[src/rtl/pcs_rx_block_lock_if.sv]
// Sync-header bus between the RX gearbox and the 64b/66b block-lock controller.
// The gearbox side is the master; the block-lock controller is the slave.
interface pcs_rx_block_lock_if #(
    parameter int SLIP_CNT_WIDTH = 8
);
    logic [1:0]                i_sh;
    logic                      i_sh_valid;
    logic                      o_rx_slip;
    logic                      o_block_lock;
    logic [SLIP_CNT_WIDTH-1:0] o_slip_count;

    modport master (
        output i_sh,
        output i_sh_valid,
        input  o_rx_slip,
        input  o_block_lock,
        input  o_slip_count
    );

    modport slave (
        input  i_sh,
        input  i_sh_valid,
        output o_rx_slip,
        output o_block_lock,
        output o_slip_count
    );
endinterface

[src/rtl/pcs_rx_block_lock.sv]
// 64b/66b RX block-lock controller: checks sync headers and pulses a gearbox slip
// until alignment is found, then reports block lock (IEEE 802.3 Clause 49 style).
module pcs_rx_block_lock #(
    parameter int SH_WINDOW        = 64,
    parameter int INVALID_MAX      = 16,
    parameter int SLIP_WAIT_CYCLES = 4,
    parameter int SLIP_CNT_WIDTH   = 8
) (
    input  logic                 gty_rx_usr_clk,
    input  logic                 gty_rx_usr_reset,
    pcs_rx_block_lock_if.slave   bus
);
    localparam int SH_W = $clog2(SH_WINDOW + 1);
    localparam int IV_W = $clog2(INVALID_MAX + 1);
    localparam int WT_W = $clog2(SLIP_WAIT_CYCLES + 1);

    typedef enum logic [0:0] {
        ST_TEST      = 1'b0,
        ST_SLIP_WAIT = 1'b1
    } state_t;

    state_t                    state_q, state_d;
    logic [SH_W-1:0]           sh_cnt_q, sh_cnt_d;
    logic [IV_W-1:0]           invld_cnt_q, invld_cnt_d;
    logic [WT_W-1:0]           wait_cnt_q, wait_cnt_d;
    logic                      slip_q, slip_d;
    logic                      lock_q, lock_d;
    logic [SLIP_CNT_WIDTH-1:0] slip_cnt_q, slip_cnt_d;

    logic            sh_invalid;
    logic [SH_W-1:0] sh_n;
    logic [IV_W-1:0] invld_n;
    logic [WT_W-1:0] wait_n;

    assign sh_invalid = (bus.i_sh == 2'b00) || (bus.i_sh == 2'b11);
    assign sh_n       = sh_cnt_q + SH_W'(1);
    assign invld_n    = invld_cnt_q + IV_W'(1);
    assign wait_n     = wait_cnt_q + WT_W'(1);

    always_ff @(posedge gty_rx_usr_clk or posedge gty_rx_usr_reset) begin
        if (gty_rx_usr_reset) begin
            state_q     <= ST_TEST;
            sh_cnt_q    <= '0;
            invld_cnt_q <= '0;
            wait_cnt_q  <= '0;
            slip_q      <= 1'b0;
            lock_q      <= 1'b0;
            slip_cnt_q  <= '0;
        end else begin
            state_q     <= state_d;
            sh_cnt_q    <= sh_cnt_d;
            invld_cnt_q <= invld_cnt_d;
            wait_cnt_q  <= wait_cnt_d;
            slip_q      <= slip_d;
            lock_q      <= lock_d;
            slip_cnt_q  <= slip_cnt_d;
        end
    end

    always_comb begin
        state_d     = state_q;
        sh_cnt_d    = sh_cnt_q;
        invld_cnt_d = invld_cnt_q;
        wait_cnt_d  = wait_cnt_q;
        slip_d      = 1'b0;
        lock_d      = lock_q;
        slip_cnt_d  = slip_cnt_q;

        case (state_q)
            ST_TEST: begin
                if (bus.i_sh_valid) begin
                    // A slip takes priority over a window ending on the same sample.
                    if (sh_invalid && (!lock_q || invld_n == IV_W'(INVALID_MAX))) begin
                        slip_d      = 1'b1;
                        lock_d      = 1'b0;
                        state_d     = ST_SLIP_WAIT;
                        sh_cnt_d    = '0;
                        invld_cnt_d = '0;
                        wait_cnt_d  = '0;
                        if (slip_cnt_q != '1) begin
                            slip_cnt_d = slip_cnt_q + SLIP_CNT_WIDTH'(1);
                        end
                    end else if (sh_n == SH_W'(SH_WINDOW)) begin
                        if (invld_cnt_q == '0 && !sh_invalid) begin
                            lock_d = 1'b1;
                        end
                        sh_cnt_d    = '0;
                        invld_cnt_d = '0;
                    end else begin
                        sh_cnt_d = sh_n;
                        if (sh_invalid) begin
                            invld_cnt_d = invld_n;
                        end
                    end
                end
            end
            ST_SLIP_WAIT: begin
                wait_cnt_d = wait_n;
                if (wait_n == WT_W'(SLIP_WAIT_CYCLES)) begin
                    state_d = ST_TEST;
                end
            end
            default: begin
                state_d = ST_TEST;
            end
        endcase
    end

    assign bus.o_rx_slip    = slip_q;
    assign bus.o_block_lock = lock_q;
    assign bus.o_slip_count = slip_cnt_q;
endmodule

[src/flat_wrapper.sv]
// flat-port wrapper written by rule: the top's interface ports become plain ports
module pcs_rx_block_lock_flat 
#(
    parameter int SH_WINDOW        = 64,
    parameter int INVALID_MAX      = 16,
    parameter int SLIP_WAIT_CYCLES = 4,
    parameter int SLIP_CNT_WIDTH   = 8
)
  (gty_rx_usr_clk, gty_rx_usr_reset, bus_i_sh, bus_i_sh_valid, bus_o_rx_slip, bus_o_block_lock, bus_o_slip_count);
  pcs_rx_block_lock_if #(.SLIP_CNT_WIDTH(SLIP_CNT_WIDTH)) bus_i ();
  input  logic gty_rx_usr_clk;
  input  logic gty_rx_usr_reset;
  input wire logic [$bits(bus_i.i_sh)-1:0] bus_i_sh;
  input wire logic [$bits(bus_i.i_sh_valid)-1:0] bus_i_sh_valid;
  output wire logic [$bits(bus_i.o_rx_slip)-1:0] bus_o_rx_slip;
  output wire logic [$bits(bus_i.o_block_lock)-1:0] bus_o_block_lock;
  output wire logic [$bits(bus_i.o_slip_count)-1:0] bus_o_slip_count;
  assign bus_i.i_sh = bus_i_sh;
  assign bus_i.i_sh_valid = bus_i_sh_valid;
  assign bus_o_rx_slip = bus_i.o_rx_slip;
  assign bus_o_block_lock = bus_i.o_block_lock;
  assign bus_o_slip_count = bus_i.o_slip_count;
  pcs_rx_block_lock #(.SH_WINDOW(SH_WINDOW), .INVALID_MAX(INVALID_MAX), .SLIP_WAIT_CYCLES(SLIP_WAIT_CYCLES), .SLIP_CNT_WIDTH(SLIP_CNT_WIDTH)) u_core (.gty_rx_usr_clk(gty_rx_usr_clk), .gty_rx_usr_reset(gty_rx_usr_reset), .bus(bus_i));
endmodule
[config.mk]
export PLATFORM = ihp-sg13g2
export DESIGN_NAME = pcs_rx_block_lock_flat
export DESIGN_NICKNAME = d
export VERILOG_FILES = /design/src/rtl/pcs_rx_block_lock_if.sv /design/src/rtl/pcs_rx_block_lock.sv /design/src/flat_wrapper.sv
export SDC_FILE = /design/constraint.sdc
export NUM_CORES = 1
export LEC_CHECK = 0
export BUFFER_PORTS_ARGS = -buffer_cell sg13g2_buf_4
export CORE_MARGIN = 18
export CORE_UTILIZATION = 51
export DETAILED_ROUTE_END_ITERATION = 12
export PLACE_DENSITY = 0.76
export SYNTH_ARGS = -nofsm -noshare
export SYNTH_HDL_FRONTEND = slang
export SYNTH_SLANG_ARGS = --single-unit
[constraint.sdc]
create_clock -name gty_rx_usr_clk -period 1.1 [get_ports gty_rx_usr_clk]
set_input_delay 0 -clock gty_rx_usr_clk [delete_from_list [all_inputs] [get_ports gty_rx_usr_clk]]
set_output_delay 0 -clock gty_rx_usr_clk [all_outputs]
set_load 0.01 [all_outputs]
# ---- Word level (Yosys, flattened, before mapping)
# Index checks and enable logic that the tools add are counted.
dict set report classes {
  bitwise 1
  mux 16
  reduce_logical 16
  n_addsub 4
  eq_ne 7
}
# op n
set op_table {}
lappend op_table {{two-way mux 5 bit} 3}
lappend op_table {{two-way mux 7 bit} 2}
lappend op_table {{adder 8 x 1 -> 8 bit, second input constant} 1}
lappend op_table {{!= test 8 bit, second input constant} 1}
lappend op_table {{AND reduction 4 bit} 2}
lappend op_table {{adder 7 x 1 -> 7 bit, second input constant} 1}
lappend op_table {{== test 7 bit, second input constant} 1}
lappend op_table {{two-way mux 1 bit} 7}
lappend op_table {{two-way mux 3 bit} 2}
lappend op_table {{one-hot mux 3 bit (2 select lines)} 1}
lappend op_table {{adder 5 x 1 -> 5 bit, second input constant} 1}
lappend op_table {{== test 5 bit, second input constant} 1}
lappend op_table {{zero test 5 bit} 1}
lappend op_table {{AND reduction 2 bit} 2}
lappend op_table {{nonzero test 2 bit} 2}
lappend op_table {{adder 3 x 1 -> 3 bit, second input constant} 1}
lappend op_table {{== test 3 bit, second input constant} 1}
lappend op_table {{AND reduction 3 bit} 1}
lappend op_table {{nonzero test 3 bit} 1}
lappend op_table {{== test 2 bit, second input constant} 1}
lappend op_table {{logical AND 1 bit} 2}
lappend op_table {{zero test 1 bit} 2}
lappend op_table {{zero test 2 bit} 1}
lappend op_table {{logical OR 1 bit} 2}
lappend op_table {{4 further kinds} 4}
dict set report word_totals {
  inputBits 5
  wordCells 51
  out_inout_bits 10
  reg_bits 26
}

# ---- Depth between registers and ports, before layout
# Gate-level depths: netlist of the first run.
dict set report logic_depth {
  ltp_word 7
  mapped_depth 6
  depth_no_buf 5
}

# ---- Least setup slack after synthesis of the first run
# Ideal clock, no wire load.
dict set report synth_timing {
  path_kind {register to register}
  from {register u_core.invld_cnt_q[1]}
  to {register u_core.slip_cnt_q[1] (netlist: u_core.bus.o_slip_count[1])}
  arrival_ps 899
  path_stages_with_launch 5
  required_time_ps 976
  path_slack_ps 77
  n_path_buf 0
  period_less_slack_ps 1023
  setup_ps 124
  path_cell_list {dfrbpq_1 nand4_1 o21ai_1 nand4_1 xnor2_1}
}
dict set report synth_between {
  elab_chain_cells 5
}
# item line_no
set synth_lines {}
lappend synth_lines {{from (decl)} pcs_rx_block_lock.sv:24} ;# logic [IV_W-1:0] invld_cnt_q, invld_cnt_d;
lappend synth_lines {{from (signal assigned)} pcs_rx_block_lock.sv:52} ;# invld_cnt_q <= invld_cnt_d;
lappend synth_lines {{adder 5 x 1 -> 5 bit} pcs_rx_block_lock.sv:37} ;# assign invld_n = invld_cnt_q + IV_W'(1);
lappend synth_lines {{== test 5 bit} pcs_rx_block_lock.sv:73} ;# if (sh_invalid && (!lock_q || invld_n == IV_W'(INVALID_MAX))) begin
lappend synth_lines {{logical OR 1 bit} pcs_rx_block_lock.sv:73}
lappend synth_lines {{logical AND 1 bit} pcs_rx_block_lock.sv:73}
lappend synth_lines {{AND reduction 4 bit (no line)} --}
lappend synth_lines {{to (signal assigned)} pcs_rx_block_lock.sv:56} ;# slip_cnt_q <= slip_cnt_d;
lappend synth_lines {{to (decl)} pcs_rx_block_lock.sv:28} ;# logic [SLIP_CNT_WIDTH-1:0] slip_cnt_q, slip_cnt_d;
# Every way passes these cells.
# A chain may end at the register's enable or synchronous reset.

# ---- Final worst setup path of the first run
dict set report layout_timing {
  from {register u_core.sh_cnt_q[0]}
  to {register u_core.invld_cnt_q[0]}
}
dict set report layout_between {
  elab_chain_cells 4
  word_cells_on_any_way 6
  classes_between {add/sub: 1; eq/ne: 1; mux: 2; reduce/logical: 2}
}
# item line_no
set layout_lines {}
lappend layout_lines {{from (decl)} pcs_rx_block_lock.sv:23} ;# logic [SH_W-1:0] sh_cnt_q, sh_cnt_d;
lappend layout_lines {{from (signal assigned)} pcs_rx_block_lock.sv:51} ;# sh_cnt_q <= sh_cnt_d;
lappend layout_lines {{adder 7 x 1 -> 7 bit *} pcs_rx_block_lock.sv:36} ;# assign sh_n = sh_cnt_q + SH_W'(1);
lappend layout_lines {{== test 7 bit *} pcs_rx_block_lock.sv:83} ;# end else if (sh_n == SH_W'(SH_WINDOW)) begin
lappend layout_lines {{nonzero test 3 bit (no line) or two-way mux 5 bit (tied branches)} --}
lappend layout_lines {{AND reduction 3 bit (no line) or two-way mux 5 bit (tied branches)} --}
# Mark *: on every way between the ends. The rest lies on a longest branch, timed or not.

==> flow_summary_export.csv, run 1 <==
group,metric,value,unit
global_routing,grt_pass1_wl,6680,um
placed_design,gp_congestion,0.457,
worst_setup_path,critPathRequiredTime,1.20,ns
pwr,pwr_density_cell,1020,mW/mm2
synth,yosysTopAreaCell,"dfrbpq_1",
floorplan,initial_core_util,0.543,
cts,cts_root_buffer,"buf_2",
pwr,vdd.ir_drop.worst,5.30,mV
timing,maxSlewViolCount,0,
status,status,"finished, final reports clean",
detailed_routing,drc,0,
timing,finClkSkew,0.00768,ns
placed_design,post_dp_cell_area,0.00269,mm2
layout,drive_gt1_frac,0.178,
floorplan,ios,15,
timing,finalHoldViolations,0,
detailed_routing,drtIter0Drc,74,
timing,slew_headroom,0.912,
cts,clockBufferDepth,2,
timing,finalCritPeriodShare,0.947,
floorplan,placeableCoreArea,0.00435,mm2
timing,final-setup-viol-count,0,
global_routing,groute.usage.overall,0.0561,
worst_setup_path,cp-start-kind,"flop",
cts,path_clk_slew,0.08,ns
synth,synth-seq-area-share,0.540,
placed_design,dp_cells,165,
synth,synth.area.top_cells,"dfrbpq_1 (54%), xnor2_1 (4.9%), nand4_1 (4.6%)",
global_routing,antenna_found_initial,0,
cts,numCtsBuffers,5,
worst_setup_path,worstSetupEndpointType,"flop",
synth,yosysTopAreaCellShare,0.540,
worst_hold_path,hold_end,"u_core.invld_cnt_q[1]$_DFFE_PP0P_",
timing,drv_fanout,0,
synth,synthFlopType,"dfrbpq_1",
cts,htree_num_levels,2,
synth,synthCells,134,
floorplan,rows,17,
cts,cts_sinks,26,
global_routing,overflow,0,
floorplan,die_w,104,um
synth,yosysMostFrequentCell,"dfrbpq_1",
detailed_routing,dr_total_vias,1103,
detailed_routing,dr.pass1.iters,4,
layout,fin_area,0.00278,mm2
floorplan,die_y,104,um
worst_setup_path,path_class,"flop to flop",
layout,final_cells,174,
pwr,power,2.83,mW
cts,clock_latency,0.21,ns
floorplan,nWellTaps,0,
layout,diodes,0,
job,cap_violations,0,
worst_hold_path,hp-class,"input port to flop",
worst_setup_path,crit_arrival,1.14,ns
global_routing,grt_max_degree,9,
global_routing,grt_pass1_vias,1099,
synth,ys_ff_latch,26,
worst_hold_path,whs_path_depth,5,
cts,cts_tree,"done",
detailed_routing,wl,3990,um
placed_design,dpl.hpwl,3040,um
synth,synth_commonest_cells,"dfrbpq_1 (26), nand2_1 (13), o21ai_1 (12)",
worst_hold_path,hp-start,"bus_i_sh_valid",
worst_setup_path,worstPathMaxFanout,6,
detailed_routing,drtAntennaViolNets,0,
worst_setup_path,rr_endpoint,"u_core.invld_cnt_q[0]$_DFFE_PP0P_",
timing,max_freq,0.960,GHz
floorplan,die_area,0.0108,mm2
detailed_routing,routed_via_density,6.34,
worst_setup_path,r2r_slack,0.06,ns
worst_setup_path,r2r_cells,5,
synth,yosysUniqueCellTypes,26,
placed_design,io_buffers,14,
detailed_routing,wl_per_cell,22.9,um
synth,synth_nets,139,
pwr,leakage,118,nW
synth,ys_warn_count,1,
synth,syn_avg_cell_area,17.6,um2
timing,post-route-min-period,1.04,ns
layout,fin_nets,179,
layout,area.growth.synth_to_final,17.6,%
timing,worstMarginPinSlew,0.220,ns
synth,syn_area,0.00236,mm2
worst_setup_path,r2r-start,"u_core.sh_cnt_q[0]$_DFFE_PP0P_",
sequential cells by signal, summed over array words and instances, names as in the netlist:
| signal | flops |
|---|---|
| u_core.sh_cnt_q | 7 |
| u_core.wait_cnt_q | 3 |
| u_core.invld_cnt_q | 5 |
| u_core.bus.o_rx_slip | 1 |
| u_core.bus.o_slip_count | 8 |
| u_core.state_q | 1 |
| u_core.bus.o_block_lock | 1 |
critical path, cell delays in order (launching register included):
cell and delay [ns]:
dfrbpq_1 0.25, nand4_1 0.21, nor3_2 0.16, buf_2 0.13, o21ai_1 0.06, a21o_1 0.13
how the worst max path moves through the flow:
stage / from / endpoint / slack, ns / cells past startpoint
2_1_floorplan: u_core.invld_cnt_q[1]$_DFFE_PP0P_ / u_core.bus.o_slip_count[1]$_DFFE_PP0P_ / 0.08 / 4
3_3_place_gp: u_core.sh_cnt_q[0]$_DFFE_PP0P_ / u_core.bus.o_block_lock$_DFFE_PP0P_ / 0.04 / 4
3_5_place_dp: u_core.invld_cnt_q[1]$_DFFE_PP0P_ / u_core.bus.o_slip_count[6]$_DFFE_PP0P_ / 0.04 / 4
4_1_cts: u_core.invld_cnt_q[1]$_DFFE_PP0P_ / u_core.sh_cnt_q[1]$_DFFE_PP0P_ / 0.01 / 7
5_1_grt: u_core.sh_cnt_q[0]$_DFFE_PP0P_ / u_core.invld_cnt_q[0]$_DFFE_PP0P_ / -0.03 / 5
6_report: u_core.sh_cnt_q[0]$_DFFE_PP0P_ / u_core.invld_cnt_q[0]$_DFFE_PP0P_ / 0.06 / 5
placed cells by master, fill, tap and decap left out:
| master | n |
|---|---|
| dfrbpq_1 | 23 |
| buf_1 | 17 |
| buf_4 | 14 |
| nand2_1 | 13 |
| o21ai_1 | 12 |
| nor2_1 | 11 |
| nand4_1 | 10 |
| xnor2_1 | 8 |
| inv_1 | 8 |
| buf_2 | 8 |
| nor3_1 | 6 |
| xor2_1 | 5 |
| nand3_1 | 5 |
| a21o_1 | 4 |
| a22oi_1 | 4 |
| nand2b_1 | 3 |
| a21oi_1 | 3 |
| and2_1 | 3 |
| dfrbpq_2 | 3 |
| nor3_2 | 2 |
| and4_1 | 2 |
| mux2_1 | 2 |
| or2_1 | 2 |
| nor2b_2 | 1 |
| nor4_1 | 1 |
| nand2_2 | 1 |
| and3_1 | 1 |
| inv_4 | 1 |
| buf_8 | 1 |
where the power goes:
part	internal (mW)	switching, mW
clock	0.0970	0.192
sequential	1.67	0.170
combinational	0.334	0.364
area by class of cell:
cell class,instances,area [um2]
Clock buffer,5,45.4
Clock inverter,2,10.9
Fill cell,203,1570
Inverter,7,43.5
Multi-Input combinational cell,99,1020
Sequential cell,26,1280
Timing Repair Buffer,35,377
layer usage:
metal / vias to the layer above / GRT usage / wire length [um]
Metal1: 568 / - / -
Metal2: 498 / 0.155 / 2230
Metal3: 37 / 0.0767 / 1570
Metal4: 0 / 0.00362 / 187
Metal5: - / 0 / 0
logic make-up after synthesis:
family / count (synthesis) / share of synthesized area
multiplexers: 2 / 0.0154
buffers and inverters: 9 / 0.0315
flip-flops: 26 / 0.540
AND/OR/NAND/NOR: 61 / 0.236
AO/OA/AOI/OAI: 23 / 0.0976
XOR/XNOR: 13 / 0.0799
stage by stage:
step	TNS (ns)	setup WS [ns]	hold slack [ns]	util
finish	0	0.0579	0.105	0.638
global route	-0.0273	-0.0273	0.108	0.638
CTS	0	0.0102	0.100	0.631
detailed placement	0	0.0429	0.226	0.618
global placement	0	0.0415	0.230	0.618
floorplan	0	0.0772	0.167	-
repair_timing:
item / in CTS / in global routing
hold buffers: 0 / 0
setup buffers: 0 / 2
endpoints found under the setup margin: 0 / 18
gates resized for setup: 0 / 5
Power figures use the tool's default switching activity.
==> run 2: changes to the inputs <==
--- a/config.mk
+++ b/config.mk
@@ -10,6 +10,7 @@
 export CORE_UTILIZATION = 51
 export DETAILED_ROUTE_END_ITERATION = 12
 export PLACE_DENSITY = 0.76
+export RECOVER_POWER = 100
 export SYNTH_ARGS = -nofsm -noshare
 export SYNTH_HDL_FRONTEND = slang
 export SYNTH_SLANG_ARGS = --single-unit
==> flow_summary_export.csv, run 2 (synthesized netlist as in run 1, its figures left out) <==
group,metric,value,unit
pwr,power,2.80,mW
cts,cts_root_buffer,"buf_2",
layout,layout_commonest_cell,"dfrbpq_1",
timing,fin_hold_ws,0.105,ns
worst_setup_path,crit_arrival,1.14,ns
cts,numCtsBuffers,5,
placed_design,io_buffers,14,
placed_design,dpl.hpwl,3040,um
global_routing,antenna_found_initial,0,
worst_setup_path,worstPathMaxFanout,6,
timing,post-route-min-period,1.04,ns
detailed_routing,dr.pass1.iters,4,
detailed_routing,wl,4000,um
worst_hold_path,hp-class,"input port to flop",
pwr,pwr_density_cell,1010,mW/mm2
timing,finalHoldViolations,0,
floorplan,placeableCoreArea,0.00435,mm2
worst_setup_path,crit_path_top_delay_cell,"dfrbpq_1",
worst_setup_path,critPathLaunch,"u_core.sh_cnt_q[0]$_DFFE_PP0P_",
worst_hold_path,whs_path_depth,5,
worst_setup_path,cp-start-kind,"flop",
global_routing,grt_max_degree,9,
worst_setup_path,r2r-start,"u_core.sh_cnt_q[0]$_DFFE_PP0P_",
detailed_routing,routed_via_density,6.41,
worst_hold_path,hp-start,"bus_i_sh_valid",
cts,path_clk_slew,0.08,ns
timing,drv_fanout,0,
cts,clockBufferDepth,2,
detailed_routing,drtIter0Drc,83,
timing,maxSlewViolCount,0,
placed_design,gp_congestion,0.457,
timing,finalCritPeriodShare,0.945,
layout,fin_nets,179,
pwr,vdd.ir_drop.worst,5.31,mV
detailed_routing,dr_total_vias,1115,
worst_setup_path,critPathRequiredTime,1.20,ns
placed_design,dp_slack,0.0429,ns
worst_setup_path,crit_path_cell_trace,"nand4_1, nor3_2, buf_2, o21ai_1, a21o_1",
worst_setup_path,critPathTopFamily,"simple AND/OR/NAND/NOR gates",
worst_hold_path,hold_end,"u_core.invld_cnt_q[1]$_DFFE_PP0P_",
global_routing,overflow,0,
worst_setup_path,rr_endpoint,"u_core.invld_cnt_q[0]$_DFFE_PP0P_",
cts,cts_hold_repair.buffers,0,
floorplan,die_y,104,um
timing,tns,0,ns
timing,finClkSkew,0.00802,ns
timing,slew_headroom,0.911,
cts,htree_num_levels,2,
floorplan,initial_core_util,0.543,
timing,worstMarginPinSlew,0.223,ns
timing,fin_ws,0.0605,ns
worst_setup_path,r2r_cells,5,
cts,cts_sinks,26,
cts,clock_latency,0.21,ns
global_routing,grt_pass1_wl,6680,um
global_routing,grt_pass1_vias,1099,
worst_setup_path,worstSetupEndpointType,"flop",
layout,mostFrequentLayoutCells,"dfrbpq_1 (23), buf_1 (19), nand2_1 (13), o21ai_1 (12), nor2_1 (11)",
floorplan,die_w,104,um
detailed_routing,wl_per_cell,23.0,um
layout,diodes,0,
floorplan,rows,17,
floorplan,ios,15,
status,status,"finished, final reports clean",
cts,cts_tree,"done",
floorplan,nWellTaps,0,
detailed_routing,drc,0,
job,cap_violations,0,
pwr,leakage,117,nW
global_routing,groute.usage.overall,0.0561,
timing,final-setup-viol-count,0,
worst_setup_path,path_class,"flop to flop",
detailed_routing,drtAntennaViolNets,0,
layout,area.growth.synth_to_final,17.0,%
timing,max_freq,0.962,GHz
layout,drive_gt1_frac,0.115,
layout,largest_reg_flops,8,
worst_setup_path,critPathBufInv,1,
worst_setup_path,r2r_slack,0.06,ns
floorplan,die_area,0.0108,mm2
worst_setup_path,cp_slowest_stage_delay,0.25,ns
## run 2: cell count changes in the layout (fill, tap and decap cells not counted)
cell	delta
buf_4	-11
buf_1	+2
dlygate4sd2_1	+9
## run 2: worst min-delay path: stages
cell and delay, ns:
buf_4 0.06, nand2b_1 0.04, nor2_1 0.06, a22oi_1 0.07, o21ai_1 0.06
## run 2: timing repair
action                                  CTS  global route
setup buffers                             0             2
resized for setup                         0             5
endpoints found under the setup margin    0            18
## run 2: final cells by class
cell class                      count  area (um2)
Clock buffer                        5        45.4
Clock inverter                      2        10.9
Fill cell                         205        1590
Inverter                            7        43.5
Multi-Input combinational cell     99        1020
Sequential cell                    26        1280
Timing Repair Buffer               35         363
## run 2: power breakdown
part	total, mW	internal, mW	switching (mW)
sequential	1.84	1.67	0.165
clock	0.288	0.0969	0.191
combinational	0.677	0.314	0.363
## run 2: layer usage
metal,wire length (um),vias to the layer above,part of all wire,GRT usage
Metal1,-,570,-,-
Metal2,2280,511,0.57,0.155
Metal3,1570,34,0.39,0.0767
Metal4,150,0,0.037,0.00362
Metal5,0,-,0,0
## run 2: worst max-delay path by stage
stage	cells after the start	endpoint	slack [ns]
after floorplan	4	u_core.bus.o_slip_count[1]$_DFFE_PP0P_	0.08
after global routing	5	u_core.invld_cnt_q[0]$_DFFE_PP0P_	-0.03
after detailed placement	4	u_core.bus.o_slip_count[6]$_DFFE_PP0P_	0.04
after global placement	4	u_core.bus.o_block_lock$_DFFE_PP0P_	0.04
final	5	u_core.invld_cnt_q[0]$_DFFE_PP0P_	0.06
after CTS	7	u_core.sh_cnt_q[1]$_DFFE_PP0P_	0.01
## run 2: stage by stage
stage / cells / utilization / area (um2)
3_3_place_gp: 165 / 0.618 / 2690
6_report: 174 / 0.635 / 2760
5_1_grt: 174 / 0.635 / 2760
3_5_place_dp: 165 / 0.618 / 2690
2_1_floorplan: 134 / - / 2360
4_1_cts: 172 / 0.631 / 2750
